### config.mk
export PLATFORM = asap7
export DESIGN_NAME = sample_pacer_flat
export DESIGN_NICKNAME = d
export VERILOG_FILES = /design/src/rtl/sample_pacer_if.sv /design/src/rtl/sample_pacer.sv /design/src/flat_wrapper.sv
export SDC_FILE = /design/constraint.sdc
export NUM_CORES = 1
export LEC_CHECK = 0
export BUFFER_PORTS_ARGS = -buffer_cell BUFx4_ASAP7_75t_R
export CAP_MARGIN = 20
export CORE_UTILIZATION = 55
export CORNER = WC
export DETAILED_ROUTE_END_ITERATION = 10
export GPL_ROUTABILITY_DRIVEN = 0
export PLACE_DENSITY = 0.73
export SLEW_MARGIN = 20
export SYNTH_ARGS = -nofsm -noshare
export SYNTH_HDL_FRONTEND = slang
export SYNTH_SLANG_ARGS = --single-unit
### constraint.sdc
# times in ps, capacitances in fF
create_clock -name clock_in -period 1040 [get_ports clock_in]
set_clock_uncertainty 10 [all_clocks]
set_input_delay 208 -clock clock_in [delete_from_list [all_inputs] [get_ports clock_in]]
set_output_delay 208 -clock clock_in [all_outputs]
set_load 5 [all_outputs]
### src/rtl/sample_pacer_if.sv
// Sample stream bundle: upstream push handshake in, paced sample stream and status out.
interface sample_pacer_if #(
  parameter int DATA_W = 16,
  parameter int DEPTH  = 16
);
  localparam int LVL_W = $clog2(DEPTH) + 1;

  logic [DATA_W-1:0] s_data;
  logic              s_valid;
  logic              s_ready;
  logic [DATA_W-1:0] m_data;
  logic              m_strobe;
  logic [LVL_W-1:0]  level;
  logic              underrun;

  modport slave (
    input  s_data, s_valid,
    output s_ready, m_data, m_strobe, level, underrun
  );

  modport master (
    output s_data, s_valid,
    input  s_ready, m_data, m_strobe, level, underrun
  );
endinterface

### src/rtl/sample_pacer.sv
// Buffers upstream samples in a FIFO and releases one per rising edge of a selected
// sample-rate square wave, after an initial prefill; flags strobes that find the FIFO empty.
module sample_pacer #(
  parameter int DATA_W  = 16,
  parameter int DEPTH   = 16,
  parameter int PREFILL = 8
) (
  input  logic       clock_in,
  input  logic       rst_in,
  input  logic [7:0] samp_rates,
  input  logic [2:0] rate_sel,
  sample_pacer_if.slave bus
);
  localparam int PTR_W = $clog2(DEPTH);
  localparam int LVL_W = PTR_W + 1;
  localparam logic [LVL_W-1:0] DEPTH_L   = LVL_W'(DEPTH);
  localparam logic [LVL_W-1:0] PREFILL_L = LVL_W'(PREFILL);

  typedef enum logic {FILL, RUN} state_e;

  state_e             state_q, state_d;
  logic [2:0]         sel_q;
  logic               sel_line_q, sel_prev_q;
  logic [PTR_W-1:0]   wr_ptr_q, rd_ptr_q;
  logic [LVL_W-1:0]   level_q, level_d;
  logic [DATA_W-1:0]  mem [0:DEPTH-1];
  logic [DATA_W-1:0]  m_data_q;
  logic               m_strobe_q, underrun_q;

  logic sel_chg, tick, push, pop, strobe_d, starve;

  // A rate switch reloads both edge-detect stages, so its own cycle must not act on a stale tick.
  assign sel_chg = (rate_sel != sel_q);
  assign tick    = sel_line_q & ~sel_prev_q & ~sel_chg;
  assign push    = bus.s_valid & bus.s_ready;

  always_comb begin
    state_d  = state_q;
    pop      = 1'b0;
    starve   = 1'b0;
    strobe_d = 1'b0;
    if (sel_chg) begin
      state_d = FILL;
    end else begin
      case (state_q)
        FILL: begin
          if (level_q >= PREFILL_L) state_d = RUN;
        end
        RUN: begin
          if (tick) begin
            strobe_d = 1'b1;
            // Uses the registered level: a same-edge push into an empty FIFO still starves.
            if (level_q != '0) begin
              pop = 1'b1;
            end else begin
              starve  = 1'b1;
              state_d = FILL;
            end
          end
        end
        default: state_d = FILL;
      endcase
    end
  end

  always_comb begin
    level_d = level_q;
    case ({push, pop})
      2'b10:   level_d = level_q + LVL_W'(1);
      2'b01:   level_d = level_q - LVL_W'(1);
      default: level_d = level_q;
    endcase
  end

  always_ff @(posedge clock_in) begin
    if (rst_in) begin
      state_q <= FILL;
    end else begin
      state_q <= state_d;
    end
  end

  always_ff @(posedge clock_in) begin
    if (rst_in) begin
      sel_q      <= rate_sel;
      sel_line_q <= samp_rates[rate_sel];
      sel_prev_q <= samp_rates[rate_sel];
      wr_ptr_q   <= '0;
      rd_ptr_q   <= '0;
      level_q    <= '0;
      m_data_q   <= '0;
      m_strobe_q <= 1'b0;
      underrun_q <= 1'b0;
    end else begin
      level_q    <= level_d;
      m_strobe_q <= strobe_d;
      if (push) wr_ptr_q <= wr_ptr_q + PTR_W'(1);
      if (pop)  rd_ptr_q <= rd_ptr_q + PTR_W'(1);
      if (pop) begin
        m_data_q <= mem[rd_ptr_q];
      end else if (starve) begin
        m_data_q <= '0;
      end
      if (sel_chg) begin
        sel_q      <= rate_sel;
        sel_line_q <= samp_rates[rate_sel];
        sel_prev_q <= samp_rates[rate_sel];
        underrun_q <= 1'b0;
      end else begin
        sel_line_q <= samp_rates[sel_q];
        sel_prev_q <= sel_line_q;
        if (starve) underrun_q <= 1'b1;
      end
    end
  end

  // Sample storage is left unreset so it maps onto block RAM.
  always_ff @(posedge clock_in) begin
    if (push) mem[wr_ptr_q] <= bus.s_data;
  end

  assign bus.s_ready  = (level_q < DEPTH_L);
  assign bus.m_data   = m_data_q;
  assign bus.m_strobe = m_strobe_q;
  assign bus.level    = level_q;
  assign bus.underrun = underrun_q;
endmodule
### src/flat_wrapper.sv
// flat-port wrapper written by rule: the top's interface ports become plain ports
module sample_pacer_flat 
#(
  parameter int DATA_W  = 16,
  parameter int DEPTH   = 16,
  parameter int PREFILL = 8
)
  (clock_in, rst_in, samp_rates, rate_sel, bus_s_data, bus_s_valid, bus_s_ready, bus_m_data, bus_m_strobe, bus_level, bus_underrun);
  sample_pacer_if #(.DATA_W(DATA_W), .DEPTH(DEPTH)) bus_i ();
  input  logic clock_in;
  input  logic rst_in;
  input  logic [7:0] samp_rates;
  input  logic [2:0] rate_sel;
  input wire logic [$bits(bus_i.s_data)-1:0] bus_s_data;
  input wire logic [$bits(bus_i.s_valid)-1:0] bus_s_valid;
  output wire logic [$bits(bus_i.s_ready)-1:0] bus_s_ready;
  output wire logic [$bits(bus_i.m_data)-1:0] bus_m_data;
  output wire logic [$bits(bus_i.m_strobe)-1:0] bus_m_strobe;
  output wire logic [$bits(bus_i.level)-1:0] bus_level;
  output wire logic [$bits(bus_i.underrun)-1:0] bus_underrun;
  assign bus_i.s_data = bus_s_data;
  assign bus_i.s_valid = bus_s_valid;
  assign bus_s_ready = bus_i.s_ready;
  assign bus_m_data = bus_i.m_data;
  assign bus_m_strobe = bus_i.m_strobe;
  assign bus_level = bus_i.level;
  assign bus_underrun = bus_i.underrun;
  sample_pacer #(.DATA_W(DATA_W), .DEPTH(DEPTH), .PREFILL(PREFILL)) u_core (.clock_in(clock_in), .rst_in(rst_in), .samp_rates(samp_rates), .rate_sel(rate_sel), .bus(bus_i));
endmodule
After elaboration in Yosys (flattened, before gate mapping) --
Memories as Yosys holds them, arrays and structs flattened. A register that Yosys moved wholly into a read port is not among the register bits. Cells that the tools add are included.
Word-level totals: flip-flop bits (word level) 37, latch bits 0, bits in writable memories 256, bits in read-only memories 0, input port bits 30, output and inout bits 24, word-level logic and storage cells 63, memories 1
Cells by class: add/sub/neg operators 4, multipliers 0, div/mod/pow operators 0, magnitude comparators 4, eq/ne operators 3, shift operators 0, multiplexer cells 29, bitwise operators 6, reduce and logical (&&, ||, !) cells 6
Memories:
- u_core.mem | words 16, bits a word 16, rd ports 1, clocked after memory_dff 1, wr ports 1, line sample_pacer.sv:26 | logic [DATA_W-1:0] mem [0:DEPTH-1];
Operators by type and width (number):
- $mux 16 | 2
- $mux 1 | 19
- $pmux 5 s2 | 1
- $add 4x1->4 const B | 2
- $lt 3x4->1 const B | 2
- $mux 4 | 2
- $bmux 1 s3 | 2
- $mux 3 | 2
- $reduce_bool 2->1 | 3
- $add 5x1->5 const B | 1
- $ge 5x4->1 const B | 1
- $lt 5x5->1 const B | 1
- $reduce_bool 5->1 | 1
- $sub 5x1->5 const B | 1
- $and 1x1->1 | 3
- $ne 3x3->1 | 1
- $not 1->1 | 3
- $reduce_or 3->1 | 1
- $eq 2x1->1 const B | 1
- $eq 2x2->1 const B | 1
- $pmux 1 s2 | 1
- $reduce_or 2->1 | 1

Logic depth before layout (Yosys ltp) --
Gate-level depths: netlist (run 1).
depth in word-level cells 8, mapped depth 13, mapped depth without buffers 12

Worst setup path after synthesis (run 1) --
OpenSTA, ideal clock, no wires.
kind in2reg, from input rate_sel[1], to register u_core.level_q[2] (netlist: u_core.bus.level[2]), setup time 7.9 ps, data arrival time 711.9 ps, required time 1022.1 ps, setup slack 310.2 ps, stages 12, buffers on the path 2, cell sequence BUFx12f XNOR2x1 OR3x2 OR3x1 INVx1 FAx1 INVx1 FAx1 INVx1 AO21x1 OA211x2 BUFx6f
On the way: longest elaborated chain between the ends 8, elaborated cells on any way between the ends 10, classes of those cells eq/ne (3); mux (4); bitwise (2); reduce/logical (1)
Ends and longest elaborated chain:
- start, declared | line flat_wrapper.sv:13 | input logic [2:0] rate_sel;
- $ne 3x3->1 * | line sample_pacer.sv:33 | assign sel_chg = (rate_sel != sel_q);
- $not 1->1 | line sample_pacer.sv:34 | assign tick = sel_line_q & ~sel_prev_q & ~sel_chg;
- $and 1x1->1 | line sample_pacer.sv:34
- $mux 1 | line sample_pacer.sv:50 | if (tick) begin
- $mux 1 | line sample_pacer.sv:45 | case (state_q)
- $mux 1 * | line sample_pacer.sv:42 | if (sel_chg) begin
- $eq 2x1->1 or $eq 2x2->1 (tied branches) | line sample_pacer.sv:68 | case ({push, pop})
- $pmux 5 s2 or $reduce_bool 2->1 (tied branches)
- end signal, assigned | line sample_pacer.sv:95 | level_q <= level_d;
- end, declared | line sample_pacer.sv:25 | logic [LVL_W-1:0] level_q, level_d;
Every way passes the cells marked *; elsewhere a longest branch is shown, timed or not. A chain may end at the register's enable or synchronous reset.

Worst setup path in the final report (run 1) --
from register u_core.level_q[4] (netlist: u_core.bus.level[4]), to register u_core.level_q[3] (netlist: u_core.bus.level[3])
On the way: longest elaborated chain between the ends 7, elaborated cells on any way between the ends 11, classes of those cells order compare (1); eq/ne (2); mux (5); bitwise (1); reduce/logical (2)
Ends and longest elaborated chain:
- $reduce_bool 5->1 | line sample_pacer.sv:53 | if (level_q != '0) begin
- $mux 1 | line sample_pacer.sv:53
- $mux 1 | line sample_pacer.sv:50
- $mux 1 | line sample_pacer.sv:45
- $mux 1 | line sample_pacer.sv:42
- $eq 2x1->1 or $eq 2x2->1 (tied branches) | line sample_pacer.sv:68
- $pmux 5 s2 or $reduce_bool 2->1 (tied branches)
Parallel ways exist; a longest one is shown, timed or not.

==> summary.md, run 1 <==
Relative to the synthesized area, the layout overhead comes to 4.69%. After clock tree synthesis, the repair step resized 0 gates. The run gives 55.8% as the starting density of the core. The cell sitting at the root of the clock tree is a BUFx4_ASAP7_75t_R.

Summing the areas of all xor and xnor instances in the mapped netlist gives 0.566% of the synthesized area. The clock latency at the later pin of the worst-skew pair was 141 ps; the number of cells traversed by the worst register-to-register path was 12. The type of the worst setup path is reg2reg. VDD sags by at most 0.000997 V. TritonCTS built the clock tree. Once detail routing completed, the nets flagged for antenna violations numbered 0. For the global-route wire length before repair, the log shows 6100 um. After layout, the design draws a total of 0.670 mW. For the total wire length, the log shows 3900 um. The sum of net half-perimeters after detailed placement came out at 2450 um.

The tools report the maximum number of pins on one net before global-route repair as 77. The adder and majority cell fraction of the synthesized area is 0.203%, and the core box area is 360 um^2. The final hold violation count is 0.

The number of different library cells used by synthesis comes to 38. The cell family contributing the most delay on the critical path is simple AND/OR/NAND/NOR gates. The clock-pin transition on the worst setup and hold timing paths is 23 ps, and the via-per-instance ratio is 7.63. The y dimension of the die came out at 21.1 um. Setup violations remaining at the end of the flow were counted as 0. The signal on the critical path passes through AND5x1, OR3x1, OR3x1, INVx1, FAx1, INVx1, FAx1, INVx1, NAND2x1, AO21x1, AND3x1, OA21x2.

STA classifies the critical path startpoint as a register. The leakage power came out at 2730 nW. The detail-routed net length per standard cell is 2.30 um, and the setup slack of the most critical reg-to-reg path is 348 ps. The area share of and/or/nand/nor cells after synthesis came out at 20.3%. Measured along the x axis, the die boundary spans 21.1 um.

The run gives 0 as the number of hold-repair buffers added at the cts stage. The worst hold slack came out at 76.6 ps. The mapped netlist covers 201 um^2. The repair_antennas step left the layout with diodes totalling 0. The worst-case headroom to the max-slew limit is 19.5%, and the buffers plus inverters on the worst setup path is 3. Subtracting the final worst setup slack from the clock period gives 693 ps. The critical path data arrival time was 797 ps.

The tools report the launch instance of the worst min-delay path as u_core.bus.underrun. The sort of element at the end of the critical path is a register. Yosys attributes the largest share of cell area to DFFHQNx1_ASAP7_75t_R (43%), AO21x1_ASAP7_75t_R (8.8%), NAND2x1_ASAP7_75t_R (8.2%).

The tool flagged a number of max-cap violations equal to 0. Global routing finished with a remaining overflow of 0. The cell type with the highest aggregate area in the netlist was DFFHQNx1_ASAP7_75t_R.

The post-route netlist has 30.5% of its cells at a drive strength greater than 1. The net count after synthesis is 1,585, and the number of standard cells after synthesis is 1,553. The tools report the worst reg2reg path endpoint as u_core.bus.level[3]. The max-slew violation count is 0. Global routing used 10.4% of the available tracks across all layers. Largest family of logic cells by synthesized area: compound AO/OA/AOI/OAI gates. The clock net in this run drives a total of 297 sinks. In this run the number of H-tree levels came out at 2. After clock tree synthesis, the setup repair step added 0 buffers. In this run the count of I/O pins placed on the die edge is 54. No sink is reached through more buffers than the 3 on the longest clock path. The synthesized netlist devotes 26.8% of its cell area to compound gates. Counting flops and latches in the post-synthesis netlist gives 297. Proportion of netlist area held by the largest area contributor: 43.1%.

The worst flop-to-flop path startpoint is u_core.bus.level[4]. In this run, CTS created clock tree buffers numbering 38. The via count of the first global-routing pass was 11,484; the detailed-route DRC error count was 0. The cell count of the worst hold path is 1, and the post-route setup TNS is 0 ps. The slowest cell on the critical path is DFFHQNx1_ASAP7_75t_R. The tools report the end-of-flow core utilization as 58.4%.

The flow ran to the end, and the final reports show no timing, DRC or antenna violations. The tools report the area after detailed placement as 200 um^2. The path type of the worst min-delay path is reg2reg. Setup repair after global routing left no endpoint under its margin. Dividing total power by cell area gives a power density of 3190 nW/um^2. Sequential cells were found to cover 43.1% of the synthesized design area. The net total in the final layout was 1,562. Dividing the final minimum period by the clock period gives 66.6%. Buffers placed on the I/O ports in this run total 53. The floorplan has 70 rows. Summing all non-filler instances in the final layout gives an area of 210 um^2.

For hold timing, the worst endpoint is u_core.bus.underrun. Before antenna repair, the detailed router went through 4 iterations. The tools report the count of vias placed by the detailed router as 12,935.

For this run, the slowest stage of the critical path takes 128 ps. The overall die area is 446 um^2, and the required time of the worst setup path is 1145 ps. The highest net fanout along the worst path is 9. The number of warnings issued by yosys was 1; the post-synthesis area per instance was 0.129 um^2. At the pin with the least slew margin, the transition time is 258 ps.

The most numerous cell on the critical path is INVx1_ASAP7_75t_R. In this run, the number of DRC markers left after iteration 0 of detailed routing was 285. The run gives 1440 MHz as the maximum clock rate.
==> per-layer routing <==
layer  global-route usage (%)  up-vias  share of wire [%]  wire, um
M1                          -     5105                  -         -
M5                       2.18        0                2.5        99
M6                          0        0                  0         0
M4                       2.14      107                9.6       373
M3                       19.9      672                 46      1790
M2                       26.7     7051                 42      1630
M7                          0        -                  0         0
==> power breakdown <==
group	internal (mW)	leakage (nW)	switching (mW)
registers	0.322	935	0.0229
clock network	0.125	165	0.0932
logic	0.0647	1630	0.0400
total	0.512	2730	0.156
==> cell usage in the layout (no fill, tap or decap), types with 14 or more instances in the layout <==
cell type               n
DFFHQNx1_ASAP7_75t_R  295
AO21x1_ASAP7_75t_R    203
NAND2x1_ASAP7_75t_R   188
NOR2x1_ASAP7_75t_R    162
INVx1_ASAP7_75t_R     142
OA21x2_ASAP7_75t_R    132
OA211x2_ASAP7_75t_R   113
BUFx4_ASAP7_75t_R      58
AND2x2_ASAP7_75t_R     39
BUFx8_ASAP7_75t_R      36
BUFx2_ASAP7_75t_R      31
OR3x1_ASAP7_75t_R      26
AO211x2_ASAP7_75t_R    16
AO32x1_ASAP7_75t_R     16
AND3x1_ASAP7_75t_R     14
==> flip-flops by register name (all words and copies together), names as in the netlist, named ones only <==
signal and count:
u_core.bus.m_data 16, u_core.sel_prev_q 1, u_core.bus.level 5, u_core.bus.underrun 1, u_core.wr_ptr_q 4, u_core.mem 256
u_core.state_q 1, u_core.rd_ptr_q 4, u_core.bus.m_strobe 1, u_core.sel_q 3, u_core.sel_line_q 1
==> through the flow <==
stage          std cells  setup slack, ps
2_1_floorplan       1553              310
3_3_place_gp        1624              267
3_5_place_dp        1624              262
4_1_cts             1690              352
5_1_grt             1696              310
6_report            1696              348
==> synthesized netlist by cell type (all sizes together) <==
| cell type | instances |
|---|---|
| NAND2 | 188 |
| OR4 | 3 |
| INV | 143 |
| XOR2 | 2 |
| NOR3 | 2 |
| AOI21 | 2 |
| AND2 | 40 |
| AND3 | 14 |
| AO32 | 16 |
| OR3 | 28 |
| AOI211 | 12 |
| OA31 | 1 |
| AO211 | 16 |
| XNOR2 | 5 |
| AO21 | 203 |
| NOR2 | 162 |
| OAI21 | 2 |
| FA | 2 |
| OR2 | 12 |
| OA21 | 132 |
| OA211 | 113 |
| BUF | 143 |
| AND5 | 2 |
| AND4 | 6 |
| DFFHQN | 297 |
| AOI221 | 5 |
| OR5 | 1 |
| OAI22 | 1 |
==> area by class of cell <==
type / count / area (um^2)
clock buffer: 65 / 9.13
clock inverter: 1 / 0.102
fill: 1814 / 150
inverter: 143 / 6.27
multi-input combinational: 970 / 96.2
sequential: 297 / 86.6
tap: 140 / 4.08
timing repair buffer: 80 / 8.00
==> worst max-delay path by stage <==
stage | start | to | slack, ps | cells after the start
after global placement | rate_sel[0] | u_core.bus.level[3] | 267 | 13
after floorplan | rate_sel[1] | u_core.bus.level[2] | 310 | 12
after CTS | u_core.bus.level[4] | u_core.bus.level[3] | 352 | 12
after global routing | u_core.bus.level[4] | u_core.bus.level[3] | 310 | 12
after detailed placement | rate_sel[0] | u_core.bus.level[3] | 262 | 13
final | u_core.bus.level[4] | u_core.bus.level[3] | 348 | 12
==> cell families (layout without fill, tap and decap cells) <==
group           after synthesis  count (layout)
compound gates              503             503
simple gates                458             458
flops                       297             297
buf+inv                     286             289
xor+xnor                      7               7
fa+ha+maj                     2               2
(Power assumes the default switching activity.)
==> run 2: changes to the inputs <==
- ABC_AREA: default -> 1
- PLACE_DENSITY: 0.73 -> 0.76
- clock period: 1040 -> 565 ps (I/O delays scaled with it)
==> summary.md, run 2 <==
The cell area after layout is 206 um^2. Measured in cells, the most critical reg-to-reg path has a length of 13. The most common cell after layout, fill and taps aside was AO21x1_ASAP7_75t_R. The first global-routing pass estimated 6040 um of wire. The global-route total usage across every layer came out at 10.7%. The hold-critical path endpoint was u_core.sel_q[2]. The routed layout has 12,862 vias. For the H-tree depth, the log shows 2. For the worst setup path, the data required time is 667 ps.

For the critical path data arrival time, the log shows 622 ps. The max-slew violation count was 0. In the detailed route, the total length drawn on M4 is 347 um.

The worst setup path is of the reg2reg kind. Sort of element at the end of the critical path: a register. The post-CTS setup-driven buffer insertion count is 0, and the number of hold-repair buffers added at the cts stage is 0.

Number of warnings issued by yosys: 1. The finished layout holds 1,674 standard cells, fillers aside. Input and output buffers added on the ports amount to 53. The tools report the number of inserted diodes as 0. The maximum clock rate is 1920 MHz. The clock drives 297 sinks. After synthesis, the share of flip-flops with an asynchronous set or reset is 0%.

By area the synthesized netlist is led by DFFHQNx1_ASAP7_75t_R (44%), AO21x1_ASAP7_75t_R (25%), NOR2x1_ASAP7_75t_R (13%). The tools report the worst reg2reg path endpoint as u_core.bus.level[4]. Summed over all instances, the cell type with the most area after synthesis is DFFHQNx1_ASAP7_75t_R. Setup violations remaining at the end of the flow were counted as 0.

Number of storage elements in the synthesis netlist: 297. The final hold violation count came out at 0. 54 I/O pins were placed. The proportion of layout cells with a drive suffix above 1 is 13.7%, and the net count after synthesis is 1,541. The y dimension of the die came out at 20.8 um. The worst register-to-register path begins at u_core.bus.level[3]. The run gives 1,509 as the number of standard cells after synthesis. The via count of the first global-routing pass was 11,707; the clock-pin transition on the worst setup and hold timing paths was 22 ps.

After detailed placement, the design holds a cell count of 1,610. The critical path goes through NAND2x1, OAI21x1, NOR3x2, NAND2x2, INVx3, FAx1, INVx1, BUFx2, NOR2x1, INVx1, AOI211x1, OR2x2, AOI21x1. The worst-case headroom to the max-slew limit was 31.9%.

The leakage power is 2690 nW. The register with the most flip-flops in the layout has 256 of them. The synthesized cell area is 195 um^2. STA classifies the critical path startpoint as a register.

After global routing the overflow that remains totals 0. The buffers plus inverters on the worst setup path works out to 4. The actual transition at the worst max-transition pin works out to 218 ps. The library cells used most frequently in the layout, excluding fill and tap cells, are AO21x1_ASAP7_75t_R (566), DFFHQNx1_ASAP7_75t_R (292), NOR2x1_ASAP7_75t_R (279). Dividing the detail-routed via count by the number of cells gives 7.68. The maximum number of pins on one net before global-route repair was 47.

The clock passes through at most 3 buffers. The width of the chip was 20.8 um; the violation count after the first detailed-route iteration was 287. The flow ran to the end, and the final reports show no timing, DRC or antenna violations. Starting density of the core: 55.6%. The tightest min-delay check is of the in2reg type.

The number of clock buffers inserted by TritonCTS is 37. The clock tree root buffer cell was BUFx4_ASAP7_75t_R. The run gives 1,543 as the net total in the final layout. The cell count of the worst hold path came out at 2. The startpoint identified for the worst hold timing path is rate_sel[2]. The detail-routed net length per standard cell works out to 2.30 um. Detailed placement ended at an HPWL of 2280 um. In this run the cell area measured after placement is 198 um^2. The die covers 433 um^2.

The run gives 34 as the number of library cell types mapped by synthesis. Ranked by flip-flop count, first place goes to u_core.mem. Subtracting the final worst setup slack from the clock period gives 520 ps.

The routed design uses 1840 um of M3 wire. The power density normalized to cell area is 5600 nW/um^2. Among cell families on the critical path, the largest total delay comes from simple AND/OR/NAND/NOR gates. Length of the first detailed-routing pass in iterations: 4.

For the post-cts resize count, the log shows 0. For this run, the leading register cell type out of synthesis is DFFHQNx1_ASAP7_75t_R. VDD sags by at most 0.00160 V. After detailed routing, the number of remaining DRC violations is 0. The setup slack of the most critical reg-to-reg path came out at 45 ps. The most numerous cell on the critical path was INVx1_ASAP7_75t_R. The total area inside the core boundary comes to 350 um^2. For this block, wires on M2 add up to 1580 um. The delay of the slowest cell on the worst path came out at 99 ps.

Setup repair after global routing left no endpoint under its margin. Sequential cells were found to cover 44.5% of the synthesized design area. The tools report the total wire length as 3850 um. The worst path uses 92.1% of the clock period.

The count of filler cells inserted in the layout is 1,822. The largest individual stage delay along the critical path comes from the cell DFFHQNx1_ASAP7_75t_R. TritonCTS built the clock tree. The post-synthesis area per instance is 0.129 um^2, and the area added between synthesis and finish is 5.99%.

Setup total negative slack on the finished layout was measured at 0 ps. After layout, the design draws a total of 1.16 mW. The tools report the clock latency at the later pin of the worst-skew pair as 137 ps. Along the worst path, the maximum fanout reaches 4. Of the post-synthesis cell area, the dominant cell type holds 44.5%.

By count the netlist is led by AO21x1_ASAP7_75t_R (566), DFFHQNx1_ASAP7_75t_R (297), NOR2x1_ASAP7_75t_R (279), BUFx2_ASAP7_75t_R (93), INVx1_ASAP7_75t_R (48). The count of nets left with antenna violations once routing finished came out at 0. Yosys instantiated no cell more often than AO21x1_ASAP7_75t_R.

Max-cap violations in this run came to 0. After floorplanning, the core was divided into 69 placement rows.
run 2: changes by cell type after synthesis, sizes merged, moves of 22 or more:
cell   previous run  this run
AO21            203       566
NAND2           188        32
OA21            132        10
NOR2            162       283
OA211           113         0
INV             143        51
AND2             40         4
AOI21             2        37
OAI21             2        37
AND3             14        45
OR3              28         6
run 2: cells by family after synthesis:
kind of cell | Yosys count | synth area share (%)
AOI/OAI and AO/OA | 652 | 30.5
and+or+nand+nor | 374 | 18.0
buffers and inverters | 179 | 6.38
adders and majority gates | 2 | 0.210
DFF | 297 | 44.5
xor gates and xnor gates | 5 | 0.412
run 2: power breakdown:
part	internal, mW	switching [mW]	total (mW)	leakage, nW
clock network	0.223	0.165	0.389	159
logic	0.0888	0.0631	0.153	1580
registers	0.580	0.0337	0.615	951
total	0.892	0.262	1.16	2690
run 2: layout make-up:
class / count / area (um^2) / area share [%]
Inverter: 51 / 2.38 / 1.15
Tap cell: 138 / 4.02 / 1.95
Clock buffer: 64 / 8.89 / 4.31
Timing Repair Buffer: 91 / 8.72 / 4.22
Multi-Input combinational cell: 1033 / 95.8 / 46.4
Sequential cell: 297 / 86.7 / 42.0
run 2: how the worst max path moves through the flow:
stage                                   start                  end  slack, ps  cells after the start
final                     u_core.bus.level[3]  u_core.bus.level[4]         45                     13
after global routing      u_core.bus.level[3]  u_core.bus.level[4]         23                     13
after CTS                 u_core.bus.level[3]  u_core.bus.level[3]         43                     11
after detailed placement          rate_sel[2]  u_core.bus.level[3]         -3                     12
after global placement            rate_sel[2]  u_core.bus.level[3]          7                     12
after floorplan                   rate_sel[2]  u_core.bus.level[3]        -10                     11
run 2: worst register-to-register path: cells and delay by family (launching register included):
family / cells / stage delay, ps
and+or+nand+nor: 5 / 169
buffers and inverters: 4 / 107
DFF: 1 / 99
AOI/OAI and AO/OA: 3 / 88
adders and majority gates: 1 / 24
run 2: layer usage:
metal | GRT usage (%) | vias up | share of wire [%]
M7 | 0 | - | 0
M6 | 0 | 0 | 0
M5 | 1.84 | 0 | 2.2
M4 | 2.19 | 99 | 9.0
M3 | 21.6 | 634 | 48
M2 | 26.3 | 7052 | 41
M1 | - | 5077 | -
run 2: per-stage QoR:
step	utilization (%)	worst slack (ps)	hold slack [ps]
after CTS	59.0	42.7	14.0
after global placement	56.4	7.41	88.1
after detailed placement	56.4	-2.98	89.0
final	59.0	44.9	18.4
after floorplan	-	-9.96	85.0
after global routing	59.0	23.1	9.72
==> run 3: changes to the inputs <==
- CORE_UTILIZATION: 55 -> 54
- CTS_CLUSTER_DIAMETER: default -> 25
- PLACE_DENSITY: 0.76 -> 0.75
==> summary.md, run 3 (same netlist as run 2, synthesis figures left out) <==
Global-route wire length before repair: 6030 um. The most common cell after layout, fill and taps aside was AO21x1_ASAP7_75t_R. The clock tree synthesis step divided the H-tree into 2 levels. After filler insertion, the fill cell instance count of the layout stands at 1,887.

The detail-routed net length per standard cell was 2.30 um; the width of the chip was 21.0 um. The net total in the final layout was 1,545; the detailed-route DRC error count was 0. The register with the most flip-flops in the layout has 256 of them. Together, buffers and inverters on the worst path number 4.

Clock latency on the worst-skew pair, taken at its later pin, is 138 ps. The number of buffers added on ports is 53, and the actual transition at the worst max-transition pin is 228 ps. The die covers 441 um^2.

The category of the worst setup path launch point is a register. The repair_antennas step left the layout with diodes totalling 0. The setup slack of the most critical reg-to-reg path is 46 ps, and the y dimension of the die is 21.0 um. For this run, the top clock speed supported by timing is 1930 MHz. Sum of net half-perimeters after detailed placement: 2300 um. The flow ran to the end, and the final reports show no timing, DRC or antenna violations. In this run, post-CTS repair resized a total of 0 instances.

In this run the count of I/O pins placed on the die edge is 54. Global routing finished with a remaining overflow of 0. The type of the worst setup path is reg2reg.

In this run the worst hold path is classified as in2reg. The count of vias placed by the detailed router was 12,797; the number of cells traversed by the worst register-to-register path was 13. For this design, the slowest cell found on the critical path is DFFHQNx1_ASAP7_75t_R. Final hold violation count: 0. Max-cap violations in this run came to 0. The tools report the overall power as 1.18 mW.

Most numerous cell on the critical path: INVx1_ASAP7_75t_R. The tools report the max-slew violation count as 0. TritonCTS built the clock tree. Wires add up to 3870 um. The clock-pin transition on the worst setup and hold timing paths was 22 ps; the final number of setup-violating endpoints was 0. The number of clock buffers inserted by TritonCTS was 38; the minimum period implied by the final worst setup slack was 519 ps.

At the worst endpoint, the arrival time is 622 ps. The count of nets left with antenna violations once routing finished came out at 0. The clock tree buffer depth was 3; the worst-case headroom to the max-slew limit was 28.7%. STA puts the critical path data required time at 669 ps. Summing all non-filler instances in the final layout gives an area of 208 um^2. The area added between synthesis and finish was 6.76%.

The via count of the first global-routing pass came out at 11,630. The cell sitting at the root of the clock tree is a BUFx4_ASAP7_75t_R. Of the cells placed in the final design, the portion with a size suffix greater than 1 is 14.0%. Across the VDD grid, the largest voltage drop is 0.00164 V. Along the worst path, the maximum fanout reaches 4. The via-per-instance ratio was 7.61.

The post-CTS setup-driven buffer insertion count was 0. Violation count after the first detailed-route iteration: 261. The cell count of the worst hold path was 2; the maximum number of pins on one net before global-route repair was 78.

Core box area: 358 um^2. For this design, the CTS-stage hold fixing added 0 buffers. STA classifies the critical path endpoint as a register. The cell family contributing the most delay on the critical path is simple AND/OR/NAND/NOR gates.

The delay of the slowest cell on the worst path came out at 100 ps. The power density normalized to cell area came out at 5670 nW/um^2. The signal on the critical path passes through NAND2x1, OAI21x1, NOR3x2, NAND2x2, INVx3, FAx1, INVx1, BUFx2, NOR2x1, INVx1, AOI211x1, OR2x2, AOI21x1. The critical path crosses 13 cells after its start point.

The period utilization was 91.8%. Setup repair after global routing left no endpoint under its margin. The top cell types in the final layout, fill and taps aside, are AO21x1_ASAP7_75t_R (566), DFFHQNx1_ASAP7_75t_R (292), NOR2x1_ASAP7_75t_R (279). Once the floorplan was initialized, standard cells occupied 54.4% of the core. The area after detailed placement came out at 198 um^2.

Summed over all cells, the static leakage comes to 2730 nW. The number of standard-cell rows in the floorplan is 70. Global routing used 10.7% of the available tracks across all layers. The first detailed-routing pass took 4 iterations. More flip-flops sit in one register than any other, and that register is u_core.mem. Counting every sink on the clock net gives 297.
-- run 3: cell count changes in the layout (fill, tap and decap cells not counted), moves of 3 or more --
cell | previous run | this run
BUFx2_ASAP7_75t_R | 40 | 37
BUFx3_ASAP7_75t_R | 10 | 6
BUFx10_ASAP7_75t_R | 1 | 6
BUFx6f_ASAP7_75t_R | 3 | 7
-- run 3: final timing paths --
check,start,endpoint
setup / recovery,u_core.bus.level[3],u_core.bus.level[4]
hold / removal,rate_sel[1],u_core.sel_q[1]
setup reg to reg,u_core.bus.level[3],u_core.bus.level[4]
hold reg to reg,u_core.bus.m_data[8],u_core.bus.m_data[8]
-- run 3: area by class of cell --
type	count	area [um^2]	area share, %
multi-input combinational	1033	95.8	46.0
sequential	297	86.7	41.7
clock buffer	66	9.35	4.49
timing repair buffer	92	9.27	4.46
tap	140	4.08	1.96
inverter	51	2.38	1.14
clock inverter	2	0.423	0.203
-- run 3: metrics by stage --
stage | std cells | utilization [%] | setup slack, ps | TNS, ps | hold slack, ps
floorplan | 1509 | - | -9.96 | -9.96 | 85.0
global placement | 1611 | 55.2 | 5.95 | 0 | 88.1
detailed placement | 1611 | 55.2 | 2.89 | 0 | 89.1
CTS | 1679 | 57.9 | 46.7 | 0 | 13.7
global route | 1681 | 58.1 | 24.1 | 0 | 8.58
finish | 1681 | 58.1 | 46.5 | 0 | 17.0
-- run 3: where the power goes --
group          internal [mW]  switching (mW)
registers              0.580          0.0337
clock network          0.238           0.172
logic                 0.0888          0.0632
total                  0.906           0.269
-- run 3: layer usage --
metal,routed length [um],global-route usage [%],vias to the layer above
M1,-,-,5084
M3,1890,21.8,632
M2,1570,25.9,6996
M5,73,1.83,0
M7,0,0,-
M6,0,0,0
M4,345,2.15,85
